File: src/rtl/sync_tff_counter.sv
// -----------------------------------------------------------------------------
// sync_tff_counter
//   Synchronous modulo-MOD up/down counter whose state bits behave as T flip-flop
//   cells. Each cycle the block works out the desired next count, then derives
//   the per-bit toggle vector t_vec = next ^ count. The count register only ever
//   updates by toggling the bits selected by t_vec, so there is no direct D-path
//   into the count bits.
//
// Parameters
//   WIDTH    count width in bits (1..16)
//   Modulus  count range 0..MOD-1, 2 <= MOD <= 2**WIDTH
//
// Ports
//   clk       in   rising-edge clock
//   rstn      in   asynchronous active-low reset (count=0, tc=0, t_vec=0)
//   clr       in   synchronous clear to 0 (highest priority)
//   load      in   synchronous parallel load, load_val clamped to MOD-1
//   load_val  in   [WIDTH-1:0] load value
//   en        in   count enable
//   up_dn     in   1 = count up, 0 = count down
//   count     out  [WIDTH-1:0] current count (T cell Q outputs)
//   tc        out  terminal count, combinational; usable as the en of a
//                  cascaded stage on the same clock
//   t_vec     out  [WIDTH-1:0] per-bit toggle vector into the T cells
//
// Configuration
//   SYNC_TFF_COUNTER_SAT_EN  defined: saturate at MOD-1 (up) / 0 (down) instead
//                            of wrapping. tc keeps its definition and stays high
//                            while saturated and enabled. Undefined: wrap-around.
// -----------------------------------------------------------------------------
module sync_tff_counter #(
  parameter int WIDTH = 4,
  parameter int MOD   = 10
) (
  input  logic             clk,
  input  logic             rstn,
  input  logic             clr,
  input  logic             load,
  input  logic [WIDTH-1:0] load_val,
  input  logic             en,
  input  logic             up_dn,
  output logic [WIDTH-1:0] count,
  output logic             tc,
  output logic [WIDTH-1:0] t_vec
);

  // Illegal parameter settings would make out-of-range counts reachable.
  if (WIDTH < 1 || WIDTH > 16) begin : g_bad_width
    $error("sync_tff_counter: WIDTH=%0d outside 1..16", WIDTH);
  end
  if (MOD < 2 || MOD > (1 << WIDTH)) begin : g_bad_mod
    $error("sync_tff_counter: MOD=%0d outside 2..2**WIDTH", MOD);
  end

  // Modulus-related constants held one bit wider so MOD=2**WIDTH is representable.
  localparam logic [WIDTH:0]   MOD_X = (WIDTH+1)'(MOD);
  localparam logic [WIDTH:0]   ONE_X = {{WIDTH{1'b0}}, 1'b1};
  localparam logic [WIDTH-1:0] MAX_V = WIDTH'(MOD - 1);

  logic [WIDTH-1:0] count_q;
  logic [WIDTH-1:0] next_d;
  logic [WIDTH:0]   inc_x;
  logic [WIDTH:0]   dec_x;
  logic             up_wrap;
  logic             down_wrap;
  logic [WIDTH-1:0] load_clamped;

  // +1/-1 in WIDTH+1 bits; the wrap decision is made before truncation so a
  // full-range modulus (MOD=2**WIDTH) wraps without aliasing.
  assign inc_x     = {1'b0, count_q} + ONE_X;
  assign dec_x     = {1'b0, count_q} - ONE_X;
  assign up_wrap   = (inc_x == MOD_X);
  assign down_wrap = dec_x[WIDTH];   // borrow out means count was 0

  assign load_clamped = ({1'b0, load_val} >= MOD_X) ? MAX_V : load_val;

  always_comb begin
    next_d = count_q;
    if (clr) begin
      next_d = '0;
    end else if (load) begin
      next_d = load_clamped;
    end else if (en) begin
      if (up_dn) begin
`ifdef SYNC_TFF_COUNTER_SAT_EN
        next_d = up_wrap ? count_q : inc_x[WIDTH-1:0];
`else
        next_d = up_wrap ? '0 : inc_x[WIDTH-1:0];
`endif
      end else begin
`ifdef SYNC_TFF_COUNTER_SAT_EN
        next_d = down_wrap ? count_q : dec_x[WIDTH-1:0];
`else
        next_d = down_wrap ? MAX_V : dec_x[WIDTH-1:0];
`endif
      end
    end
  end

  // Toggle vector is forced quiet while reset is held so the observe port
  // never shows phantom toggles.
  assign t_vec = rstn ? (next_d ^ count_q) : '0;

  assign tc = rstn & en & ~clr & ~load &
              ((up_dn & up_wrap) | (~up_dn & down_wrap));

  // T cells: each bit flips exactly where its toggle input is set.
  always_ff @(posedge clk or negedge rstn) begin
    if (!rstn) begin
      count_q <= '0;
    end else begin
      count_q <= count_q ^ t_vec;
    end
  end

  assign count = count_q;

endmodule

File: config.mk
export PLATFORM = ihp-sg13g2
export DESIGN_NAME = sync_tff_counter
export DESIGN_NICKNAME = d
export VERILOG_FILES = /design/src/rtl/sync_tff_counter.sv
export SDC_FILE = /design/constraint.sdc
export NUM_CORES = 1
export LEC_CHECK = 0
export BUFFER_PORTS_ARGS = -buffer_cell sg13g2_buf_4
export CAP_MARGIN = 30
export CORE_AREA = 22 22 85 88
export CTS_CLUSTER_DIAMETER = 80
export CTS_CLUSTER_SIZE = 6
export DETAILED_ROUTE_END_ITERATION = 6
export DIE_AREA = 0 0 107 110
export SYNTH_ARGS = -nofsm -noshare
export SYNTH_HDL_FRONTEND = slang
export SYNTH_SLANG_ARGS = --single-unit
File: constraint.sdc
create_clock -name clk -period 1.7 [get_ports clk]
set_clock_uncertainty 0.05 [all_clocks]
set_input_delay 0.255 -clock clk [delete_from_list [all_inputs] [get_ports clk]]
set_output_delay 0.255 -clock clk [all_outputs]
set_load 0.01 [all_outputs]
== Yosys cells after proc, flatten, opt, wreduce, memory -nomap -nowiden ==
Cells that the tools add are included.

* Latch bits: 0
* Logic and storage cells: 25
* Bits of input ports: 10
* Memories kept: 0
* ROM bits: 0
* Bits in registers: 4
* Output and inout port bits: 9
* Memory bits (writable): 0

* Magnitude comparators: 1
* Shift operators: 0
* Reduce and logical (&&, ||, !) cells: 0
* Equal/unequal tests: 1
* Multiplexer cells: 8
* Divide/modulo/power cells: 0
* Bitwise operators: 12
* $add $sub $neg: 2
* Multipliers: 0

{| class="wikitable"
|+ Operators by type and width
! cell !! count
|-
| two-way mux 4 bit || 8
|-
| bitwise XOR 4 bit || 2
|-
| bitwise AND 1 bit || 6
|-
| adder 4 x 1 -> 5 bit, second input constant || 1
|-
| equality test 5 x 4 -> 1 bit, second input constant || 1
|-
| subtractor 4 x 1 -> 5 bit, second input constant || 1
|-
| >= comparator 4 bit, second input constant || 1
|-
| inverter 1 bit || 3
|-
| OR 1 bit || 1
|}

== Depth between registers and ports, before layout ==
Gate-level depths: netlist of the first run.

* Word-level depth: 10
* Depth in mapped cells: 6
* Depth with buffers taken out: 5

== Least setup slack after synthesis of the first run ==
OpenSTA, ideal clock, no wires.

* Kind: input port to output port
* Start: input port up_dn
* End: output port t_vec[2]
* Slack: 501 ps
* Required time: 1395 ps
* Arrival time: 894 ps
* Stages: 6
* Path buffers: 1
* Cell sequence: buf_8 -> or3_1 -> a21oi_1 -> nor2b_1 -> or2_1 -> a221oi_1

* Longest elaborated chain between the ends: 6

{| class="wikitable"
|+ RTL lines
! element !! line !! RTL
|-
| start: declaration || 41 || <nowiki>input logic up_dn,</nowiki>
|-
| two-way mux 4 bit || 84 || <nowiki>if (up_dn) begin</nowiki>
|-
| two-way mux 4 bit || 83 || <nowiki>end else if (en) begin</nowiki>
|-
| two-way mux 4 bit || 81 || <nowiki>end else if (load) begin</nowiki>
|-
| two-way mux 4 bit || 79 || <nowiki>if (clr) begin</nowiki>
|-
| bitwise XOR 4 bit || 102 || <nowiki>assign t_vec = rstn ? (next_d ^ count_q) : '0;</nowiki>
|-
| two-way mux 4 bit || 102 ||
|-
| end: declaration || 44 || <nowiki>output logic [WIDTH-1:0] t_vec</nowiki>
|}

Every way passes these cells.

== Worst setup path in the final report of the first run ==
* Start: register count_q[0], in the netlist count[0]
* End: output port t_vec[2]

* Longest elaborated chain between the ends: 9
* Elaborated cells on any way between the ends: 11
* Those cells by class: add/sub: 2; eq/ne: 1; mux: 7; bitwise: 1

{| class="wikitable"
|+ RTL lines
! element !! line !! RTL
|-
| start: declaration || 60 || <nowiki>logic [WIDTH-1:0] count_q;</nowiki>
|-
| start signal: assignment || 112 || <nowiki>count_q <= count_q ^ t_vec;</nowiki>
|-
| adder 4 x 1 -> 5 bit || 70 || <nowiki>assign inc_x = {1'b0, count_q} + ONE_X;</nowiki>
|-
| equality test 5 x 4 -> 1 bit || 72 || <nowiki>assign up_wrap = (inc_x == MOD_X);</nowiki>
|-
| two-way mux 4 bit || 88 || <nowiki>next_d = up_wrap ? '0 : inc_x[WIDTH-1:0];</nowiki>
|-
| two-way mux 4 bit (*) || 84 ||
|-
| two-way mux 4 bit (*) || 83 ||
|-
| two-way mux 4 bit (*) || 81 ||
|-
| two-way mux 4 bit (*) || 79 ||
|-
| bitwise XOR 4 bit (*) || 102 ||
|-
| two-way mux 4 bit (*) || 102 ||
|}

Every way passes the cells marked *; elsewhere a longest branch is shown, timed or not.

==> results of run 1 <==
## per-stage QoR
step,utilization,power (mW),hold slack (ns),instances
detailed placement,0.3022,0.3648,0.3638,107
global placement,0.3022,0.3611,0.3527,107
global route,0.3089,0.4545,0.2571,110
CTS,0.3089,0.4264,0.2570,110
floorplan,-,0.3039,0.3020,86
finish,0.3089,0.4208,0.2629,110
## cells in the final DEF, fill, tap and decap left out
cell / instances
buf_4: 18
nand2_1: 10
nor2_1: 9
buf_1: 9
o21ai_1: 8
nor2b_1: 6
inv_1: 6
and2_1: 5
a21oi_1: 5
a22oi_1: 5
nand3_1: 4
dfrbpq_1: 4
a221oi_1: 3
nor3_1: 3
nor4_1: 3
buf_2: 3
or3_1: 2
nand3b_1: 2
or2_1: 1
xnor2_1: 1
xor2_1: 1
or4_1: 1
a21o_1: 1
## layout make-up
type                            count  area share
Multi-Input combinational cell     70      0.5334
Clock buffer                        3     0.02180
Timing Repair Buffer               27      0.2616
Sequential cell                     4      0.1570
Inverter                            6     0.02616
## final timing paths
check	startpoint	to	slack, ns	cells past startpoint
max	count[0]$_DFF_PN0_	t_vec[2]	0.17	7
min	rstn	count[3]$_DFF_PN0_	0.26	1
max reg2reg	count[0]$_DFF_PN0_	count[1]$_DFF_PN0_	0.58	6
min reg2reg	count[3]$_DFF_PN0_	count[3]$_DFF_PN0_	0.38	2
max in group asynchronous	rstn	count[2]$_DFF_PN0_	1.00	3
min in group clk	rstn	count[0]$_DFF_PN0_	0.27	2
## cell families after synthesis
family,count (synthesis),synth area share
AOI/OAI and AO/OA,22,0.2245
and+or+nand+nor,46,0.4011
buffers and inverters,12,0.1533
xor gates and xnor gates,2,0.02853
DFF,4,0.1925
## critical path, cell delays in order, from the launching register on
cell and delay [ns]:
dfrbpq_1 0.23, buf_1 0.13, or3_1 0.18, a21oi_1 0.08, nor2b_1 0.07, or2_1 0.11
a221oi_1 0.16, buf_4 0.13
## layer usage
layer	part of all wire	vias up	track usage
Metal1	-	354	-
Metal2	0.50	297	0.07312
Metal5	0	-	0
Metal4	0.016	0	0
Metal3	0.48	17	0.05223
## Yosys cell counts (all sizes together)
library cell	count	share of area
nand2	10	0.071
dfrbpq	4	0.19
nor3	3	0.027
nand3b	2	0.025
or4	1	0.014
a21oi	5	0.045
xnor2	1	0.014
a21o	1	0.012
inv	6	0.032
nor4	3	0.032
nand3	4	0.036
buf	6	0.12
nor2b	6	0.053
and2	5	0.045
o21ai	8	0.071
a22oi	5	0.053
xor2	1	0.014
a221oi	3	0.043
or2	1	0.0089
or3	2	0.025
nor2	9	0.064
## where the power goes
part           switching (mW)  total, mW  internal (mW)
Clock                  0.0243     0.0588         0.0344
Combinational          0.0887      0.182         0.0930
Sequential             0.0249      0.180          0.155
==> impl_metrics.env, run 1 <==
export IMPL_status="completed"
export IMPL_place_ws_ns=0.2670
export IMPL_wl_per_cell_um=22.28
export IMPL_multiInputGateArea_um2=665.9
export IMPL_clkTransAtPathRegs_ns=0.03
export IMPL_cts_buffers=3
export IMPL_grt_util_all_layers=0.03082
export IMPL_clkLatencyLatePin_ns=0.14
export IMPL_cts_resized=0
export IMPL_start_util=0.2519
export IMPL_ys_types=25
export IMPL_required_ns=1.39
export IMPL_die_h_um=110
export IMPL_cellPowerDensity_nw_per_um2=337.1
export IMPL_tns_ns=0
export IMPL_port_buffers=18
export IMPL_grt_pass1_wl_um=4060
export IMPL_cts_root_buf="buf_2"
export IMPL_period_minus_slack_ns=1.527
export IMPL_num_io_pins=19
export IMPL_layout_nets=122
export IMPL_cts_setup_buffers=0
export IMPL_netlist_instances=86
export IMPL_drt_vias_per_instance=6.073
export IMPL_tightest_slew_ns=0.1928
export IMPL_grt_overflow_total=0
export IMPL_rows=17
export IMPL_drv_fanout=0
export IMPL_slew_limit_headroom=0.9231
export IMPL_cts_max_level=1
export IMPL_dp_hpwl_um=2050
export IMPL_placed_area_um2=1221
export IMPL_nFillCells=293
export IMPL_vias=668
export IMPL_worst_path_max_fanout=6
export IMPL_syn_avg_cell_area_um2=11.84
export IMPL_num_antenna_cells=0
export IMPL_gp_congestion=0.4933
export IMPL_fmax_ghz=0.6547
export IMPL_ys_ff_latch=4
export IMPL_rsz0062_at_grt="no"
export IMPL_finalHoldViolCount=0
export IMPL_cts_path_max_buffers=2
export IMPL_die_x_um=107
export IMPL_cts_tree="built"
export IMPL_wl_metal3_um=1177
export IMPL_crit_type="flip-flop to output port"
export IMPL_drtIter0Drc=36
export IMPL_post_route_period_util=0.8984
export IMPL_leakage_nw=178.0
export IMPL_drive_above_1_share=0.1909
export IMPL_setup_slack_ns=0.1727
export IMPL_hold_buffers=0
export IMPL_ys_seq_area_frac=0.1925
export IMPL_tap_cells=0
export IMPL_dieArea_um2=11770
export IMPL_crit_arrival_ns=1.22
export IMPL_grt_max_degree=9
export IMPL_ys_warnings_count=1
export IMPL_remaining_drc_errors=0
export IMPL_drt_metal2_wl_um=1235
export IMPL_hp_class="primary input to asynchronous set/reset pin"
export IMPL_dr_pass1_iters=4
export IMPL_metal4_length_um=38
export IMPL_netlist_area_um2=1018
export IMPL_peakVddDrop_v=0.003561
export IMPL_post_route_cell_area_um2=1248
export IMPL_syn_to_final_growth_pct=22.64
export IMPL_synth_net_count=96
export IMPL_grt_pass1_vias=669
export IMPL_fp_coreArea_um2=4041
export IMPL_antenna_found_initial=0
export IMPL_drv_cap=0
export IMPL_setup_viol=0
export IMPL_cts_sinks=4
export IMPL_regArea_um2=196.0
export IMPL_drv_slew=0
export IMPL_worstSetupStartpointType="flip-flop"
export IMPL_crit_path_end_kind="output port"
export IMPL_routed_wl_um=2451
export IMPL_largest_reg_flops=4
export IMPL_ant_nets=0
No activity file was read; power rests on OpenSTA's default activity.
==> inputs of run 2 (changes only) <==
- ABC_AREA: not set -> 1
==> impl_metrics.env, run 2 <==
export IMPL_regArea_um2=196.0
export IMPL_start_util=0.2214
export IMPL_peakVddDrop_v=0.002651
export IMPL_cts_path_max_buffers=2
export IMPL_drv_fanout=0
export IMPL_fp_coreArea_um2=4041
export IMPL_dr_pass1_iters=4
export IMPL_grt_max_degree=9
export IMPL_die_x_um=107
export IMPL_cts_root_buf="buf_2"
export IMPL_layout_nets=117
export IMPL_worstHoldPathCells=3
export IMPL_tns_ns=0
export IMPL_finalHoldViolCount=0
export IMPL_metal4_length_um=51
export IMPL_tightest_slew_ns=0.2084
export IMPL_ys_ff_latch=4
export IMPL_syn_to_final_growth_pct=31.24
export IMPL_layout_commonest_cell="nand2_1"
export IMPL_drive_above_1_share=0.2952
export IMPL_clkLatencyLatePin_ns=0.13
export IMPL_grt_pass1_wl_um=3513
export IMPL_reg2reg_setup_slack_ns=0.62
export IMPL_wl_metal3_um=931
export IMPL_grt_overflow_total=0
export IMPL_ys_seq_area_frac=0.2191
export IMPL_layout_common_cells="nand2_1, buf_4, inv_1, nor2_1, a21oi_1"
export IMPL_reg2reg_from="count[3]$_DFF_PN0_"
export IMPL_crit_arrival_ns=1.20
export IMPL_cts_buffers=3
export IMPL_grt_util_all_layers=0.02768
export IMPL_ys_top_cells_by_count="nand2_1, a21oi_1, inv_1, nor2_1, o21ai_1"
export IMPL_rows=17
export IMPL_cp_slowest_stage_delay_ns=0.30
export IMPL_required_ns=1.39
export IMPL_yosysTopAreaCell="dfrbpq_1"
export IMPL_cpMostUsedCell="nand2_1"
export IMPL_synth_most_common_cell="nand2_1"
export IMPL_num_antenna_cells=0
export IMPL_worst_path_max_fanout=6
export IMPL_clkTransAtPathRegs_ns=0.03
export IMPL_crit_chain="nand2_1 > inv_1 > nand2_1 > nand2_1 > a21oi_1 > nand2_1 > nand2_1 > nand2_1 > nand2_2 > nand2_1 > nor2b_1 > buf_4"
export IMPL_largest_reg_flops=4
export IMPL_ys_types=18
export IMPL_crit_type="flip-flop to output port"
export IMPL_reg2regPathDepth=10
export IMPL_dieArea_um2=11770
export IMPL_total_power_uw=314.7
export IMPL_cts_max_level=1
export IMPL_remaining_drc_errors=0
export IMPL_netlist_instances=83
export IMPL_num_io_pins=19
export IMPL_min_delay_start="rstn"
export IMPL_routed_wl_um=2145
export IMPL_rr_endpoint="count[3]$_DFF_PN0_"
export IMPL_netlist_area_um2=894.5
export IMPL_multiInputGateArea_um2=602.4
export IMPL_leakage_nw=183.8
export IMPL_fmax_ghz=0.6638
export IMPL_crit_path_top_delay_cell="dfrbpq_1"
export IMPL_cts_sinks=4
export IMPL_slew_limit_headroom=0.9169
export IMPL_whs_endpoint="count[1]$_DFF_PN0_"
export IMPL_rsz0062_at_grt="no"
export IMPL_drv_cap=0
export IMPL_drv_slew=0
export IMPL_nFillCells=292
export IMPL_tap_cells=0
export IMPL_cts_tree="built"
export IMPL_port_buffers=18
export IMPL_hp_class="primary input to flip-flop"
export IMPL_vias=553
export IMPL_cts_setup_buffers=0
export IMPL_antenna_found_initial=0
export IMPL_crit_path_end_kind="output port"
export IMPL_synthFlopType="dfrbpq_1"
export IMPL_wl_per_cell_um=20.43
export IMPL_period_minus_slack_ns=1.507
export IMPL_drt_vias_per_instance=5.267
export IMPL_status="completed"
export IMPL_setup_viol=0
export IMPL_syn_avg_cell_area_um2=10.78
export IMPL_die_h_um=110
export IMPL_ant_nets=0
export IMPL_synth_area_leaders="dfrbpq_1, nand2_1, a21oi_1, o21ai_1, nor2_1"
export IMPL_hold_buffers=0
export IMPL_ys_warnings_count=1
export IMPL_grt_pass1_vias=559
export IMPL_dp_hpwl_um=1845
export IMPL_drtIter0Drc=26
export IMPL_gp_congestion=0.4853
export IMPL_drt_metal2_wl_um=1162
export IMPL_post_route_period_util=0.8862
export IMPL_yosysTopAreaCellShare=0.2191
export IMPL_cts_resized=0
export IMPL_placed_cells=102
export IMPL_cellPowerDensity_nw_per_um2=268.1
export IMPL_synth_net_count=93
export IMPL_layout_cells_non_filler=105
export IMPL_worstSetupStartpointType="flip-flop"
==> run 2: cell count changes after synthesis, moves of 3 or more <==
cell	delta
nor3_1	-3
a22oi_1	-5
nand2_2	+5
a221oi_1	-3
nand2b_1	+3
a21oi_1	+3
and2_1	-5
nor2b_1	-4
nand2_1	+11
==> run 2: kinds of logic (layout without fill, tap and decap cells) <==
group,Yosys count,in the layout,share of synthesized area
and+or+nand+nor,51,51,0.4888
AOI/OAI and AO/OA,15,15,0.1521
buffers and inverters,11,33,0.1075
DFF,4,4,0.2191
xor gates and xnor gates,2,2,0.03245
==> run 2: worst max path at each step <==
| stage | from | to | slack, ns | cells past startpoint |
|---|---|---|---|---|
| CTS | count[3]$_DFF_PN0_ | t_vec[1] | 0.18 | 12 |
| global placement | count[3]$_DFF_PN0_ | t_vec[1] | 0.34 | 12 |
| global route | count[3]$_DFF_PN0_ | t_vec[3] | 0.02 | 12 |
| floorplan | count[3]$_DFF_PN0_ | t_vec[3] | 0.50 | 11 |
| finish | count[3]$_DFF_PN0_ | t_vec[1] | 0.19 | 12 |
| detailed placement | count[3]$_DFF_PN0_ | t_vec[1] | 0.33 | 12 |
==> run 2: final cells by class <==
type,count,share of cell area
clock buffer,3,0.02318
inverter,10,0.06182
multi-input combinational,68,0.5131
sequential,4,0.1669
timing repair buffer,20,0.2349
==> run 2: critical path: cells and delay by family, from the launching register on <==
kind | cells | cell delay, ns
buf+inv | 2 | 0.15
flops | 1 | 0.30
compound gates | 1 | 0.07
simple gates | 9 | 0.55
==> run 2: metrics by stage <==
stage | cell area [µm²] | utilization | setup WS [ns] | hold WS [ns]
2_1_floorplan | 894.5 | - | 0.4960 | 0.3020
3_3_place_gp | 1147 | 0.2838 | 0.3379 | 0.3379
3_5_place_dp | 1147 | 0.2838 | 0.3327 | 0.3380
4_1_cts | 1174 | 0.2905 | 0.1774 | 0.2701
5_1_grt | 1174 | 0.2905 | 0.02058 | 0.2739
6_report | 1174 | 0.2905 | 0.1935 | 0.2710
==> run 2: metal layers <==
metal / vias up / GRT usage / part of all wire
Metal3: 7 / 0.04236 / 0.43
Metal4: 0 / 0 / 0.024
Metal1: 315 / - / -
Metal2: 231 / 0.07149 / 0.54
Metal5: - / 0 / 0
==> run 2: where the power goes <==
group	internal (mW)	switching, mW
clock	0.0343	0.0212
combinational	0.0545	0.0535
sequential	0.138	0.0130
==> inputs of run 3 (changes only) <==
- RECOVER_POWER: not set -> 25
==> impl_metrics.env, run 3 (synthesis gave the netlist of run 2 again) <==
export IMPL_port_buffers=18
export IMPL_setup_viol=0
export IMPL_clkLatencyLatePin_ns=0.13
export IMPL_tightest_slew_ns=0.2102
export IMPL_cts_tree="built"
export IMPL_drt_vias_per_instance=5.276
export IMPL_clkTransAtPathRegs_ns=0.03
export IMPL_grt_max_degree=9
export IMPL_peakVddDrop_v=0.002650
export IMPL_worstSetupStartpointType="flip-flop"
export IMPL_cts_root_buf="buf_2"
export IMPL_remaining_drc_errors=0
export IMPL_cellPowerDensity_nw_per_um2=269.2
export IMPL_dp_hpwl_um=1845
export IMPL_cp_num_cells=12
export IMPL_leakage_nw=184.0
export IMPL_routed_wl_um=2151
export IMPL_start_util=0.2214
export IMPL_hp_class="primary input to flip-flop"
export IMPL_drv_slew=0
export IMPL_hold_buffers=0
export IMPL_crit_chain="nand2_1 > inv_1 > nand2_1 > nand2_1 > a21oi_1 > nand2_1 > nand2_1 > nand2_1 > nand2_2 > nand2_1 > nor2b_1 > buf_4"
export IMPL_crit_path_end="t_vec[1]"
export IMPL_layout_commonest_cell="nand2_1"
export IMPL_period_minus_slack_ns=1.511
export IMPL_cts_buffers=3
export IMPL_required_ns=1.39
export IMPL_antenna_found_initial=0
export IMPL_layout_nets=117
export IMPL_crit_path_top_delay_cell="dfrbpq_1"
export IMPL_min_delay_start="rstn"
export IMPL_cts_resized=0
export IMPL_crit_arrival_ns=1.21
export IMPL_grt_pass1_wl_um=3513
export IMPL_dieArea_um2=11770
export IMPL_grt_overflow_total=0
export IMPL_tap_cells=0
export IMPL_cts_max_level=1
export IMPL_finalHoldViolCount=0
export IMPL_setup_slack_ns=0.1894
export IMPL_drtIter0Drc=29
export IMPL_reg2reg_setup_slack_ns=0.62
export IMPL_drv_fanout=0
export IMPL_grt_util_all_layers=0.02768
export IMPL_die_h_um=110
export IMPL_status="completed"
export IMPL_slew_limit_headroom=0.9162
export IMPL_post_route_period_util=0.8886
export IMPL_rows=17
export IMPL_cp_slowest_stage_delay_ns=0.30
export IMPL_vias=554
export IMPL_ant_nets=0
export IMPL_crit_family="simple AND/OR/NAND/NOR gates"
export IMPL_syn_to_final_growth_pct=30.43
export IMPL_wl_metal3_um=927
export IMPL_rr_endpoint="count[1]$_DFF_PN0_"
export IMPL_crit_path_end_kind="output port"
export IMPL_cts_path_max_buffers=2
export IMPL_worst_path_max_fanout=6
export IMPL_tns_ns=0
export IMPL_post_route_cell_area_um2=1167
export IMPL_place_ws_ns=0.3327
export IMPL_drt_metal2_wl_um=1173
export IMPL_rsz0062_at_grt="no"
export IMPL_cts_setup_buffers=0
export IMPL_gp_congestion=0.4853
export IMPL_grt_pass1_vias=559
export IMPL_num_antenna_cells=0
export IMPL_die_x_um=107
export IMPL_largest_reg_flops=4
export IMPL_num_io_pins=19
export IMPL_reg2reg_from="count[3]$_DFF_PN0_"
export IMPL_drv_cap=0
export IMPL_nFillCells=293
export IMPL_fmax_ghz=0.6620
export IMPL_holdWs_ns=0.3291
export IMPL_cts_sinks=4
export IMPL_cpMostUsedCell="nand2_1"
export IMPL_drive_above_1_share=0.2857
export IMPL_placed_area_um2=1147
export IMPL_dr_pass1_iters=4
export IMPL_metal4_length_um=49
export IMPL_fin_util=0.2887
export IMPL_wl_per_cell_um=20.49
export IMPL_fp_coreArea_um2=4041
export IMPL_cp_num_buf_inv=2
export IMPL_worstSetupStartpoint="count[3]$_DFF_PN0_"
export IMPL_layout_common_cells="nand2_1, buf_4, inv_1, nor2_1, a21oi_1"
export IMPL_crit_type="flip-flop to output port"
export IMPL_reg2regPathDepth=11
==> run 3: per-stage QoR <==
stage | total power [mW] | instances
finish | 0.3141 | 105
detailed placement | 0.2616 | 102
global placement | 0.2603 | 102
CTS | 0.3193 | 105
global route | 0.3364 | 105
floorplan | 0.2125 | 83
==> run 3: worst reg2reg max path: cells and delay by family (launching register included) <==
kind / cells / stage delay (ns)
flops: 1 / 0.27
compound gates: 2 / 0.13
simple gates: 8 / 0.46
buf+inv: 1 / 0.03
==> run 3: final cells by class <==
cell class              instances  area, µm²  share of cell area
repair buffers                 20      268.5              0.2302
inverters                      10      72.58             0.06221
clock buffers                   3      27.22             0.02333
flip-flops and latches          4      196.0              0.1680
multi-input cells              68      602.4              0.5163
==> run 3: worst min path at each step <==
stage,to,depth (start not counted),slack (ns)
after global placement,count[2]$_DFF_PN0_,2,0.34
after global routing,count[1]$_DFF_PN0_,3,0.35
after detailed placement,count[2]$_DFF_PN0_,2,0.34
after CTS,count[1]$_DFF_PN0_,3,0.27
after floorplan,count[0]$_DFF_PN0_,0,0.30
final,count[1]$_DFF_PN0_,3,0.33
==> run 3: where the power goes <==
group	switching, mW	total (mW)	internal [mW]
sequential	0.0131	0.151	0.138
combinational	0.0535	0.107	0.0537
clock	0.0211	0.0556	0.0343
==> run 3: routing by layer <==
| layer | GRT usage | part of all wire |
|---|---|---|
| Metal2 | 0.07149 | 0.55 |
| Metal3 | 0.04236 | 0.43 |
| Metal4 | 0 | 0.023 |
| Metal5 | 0 | 0 |
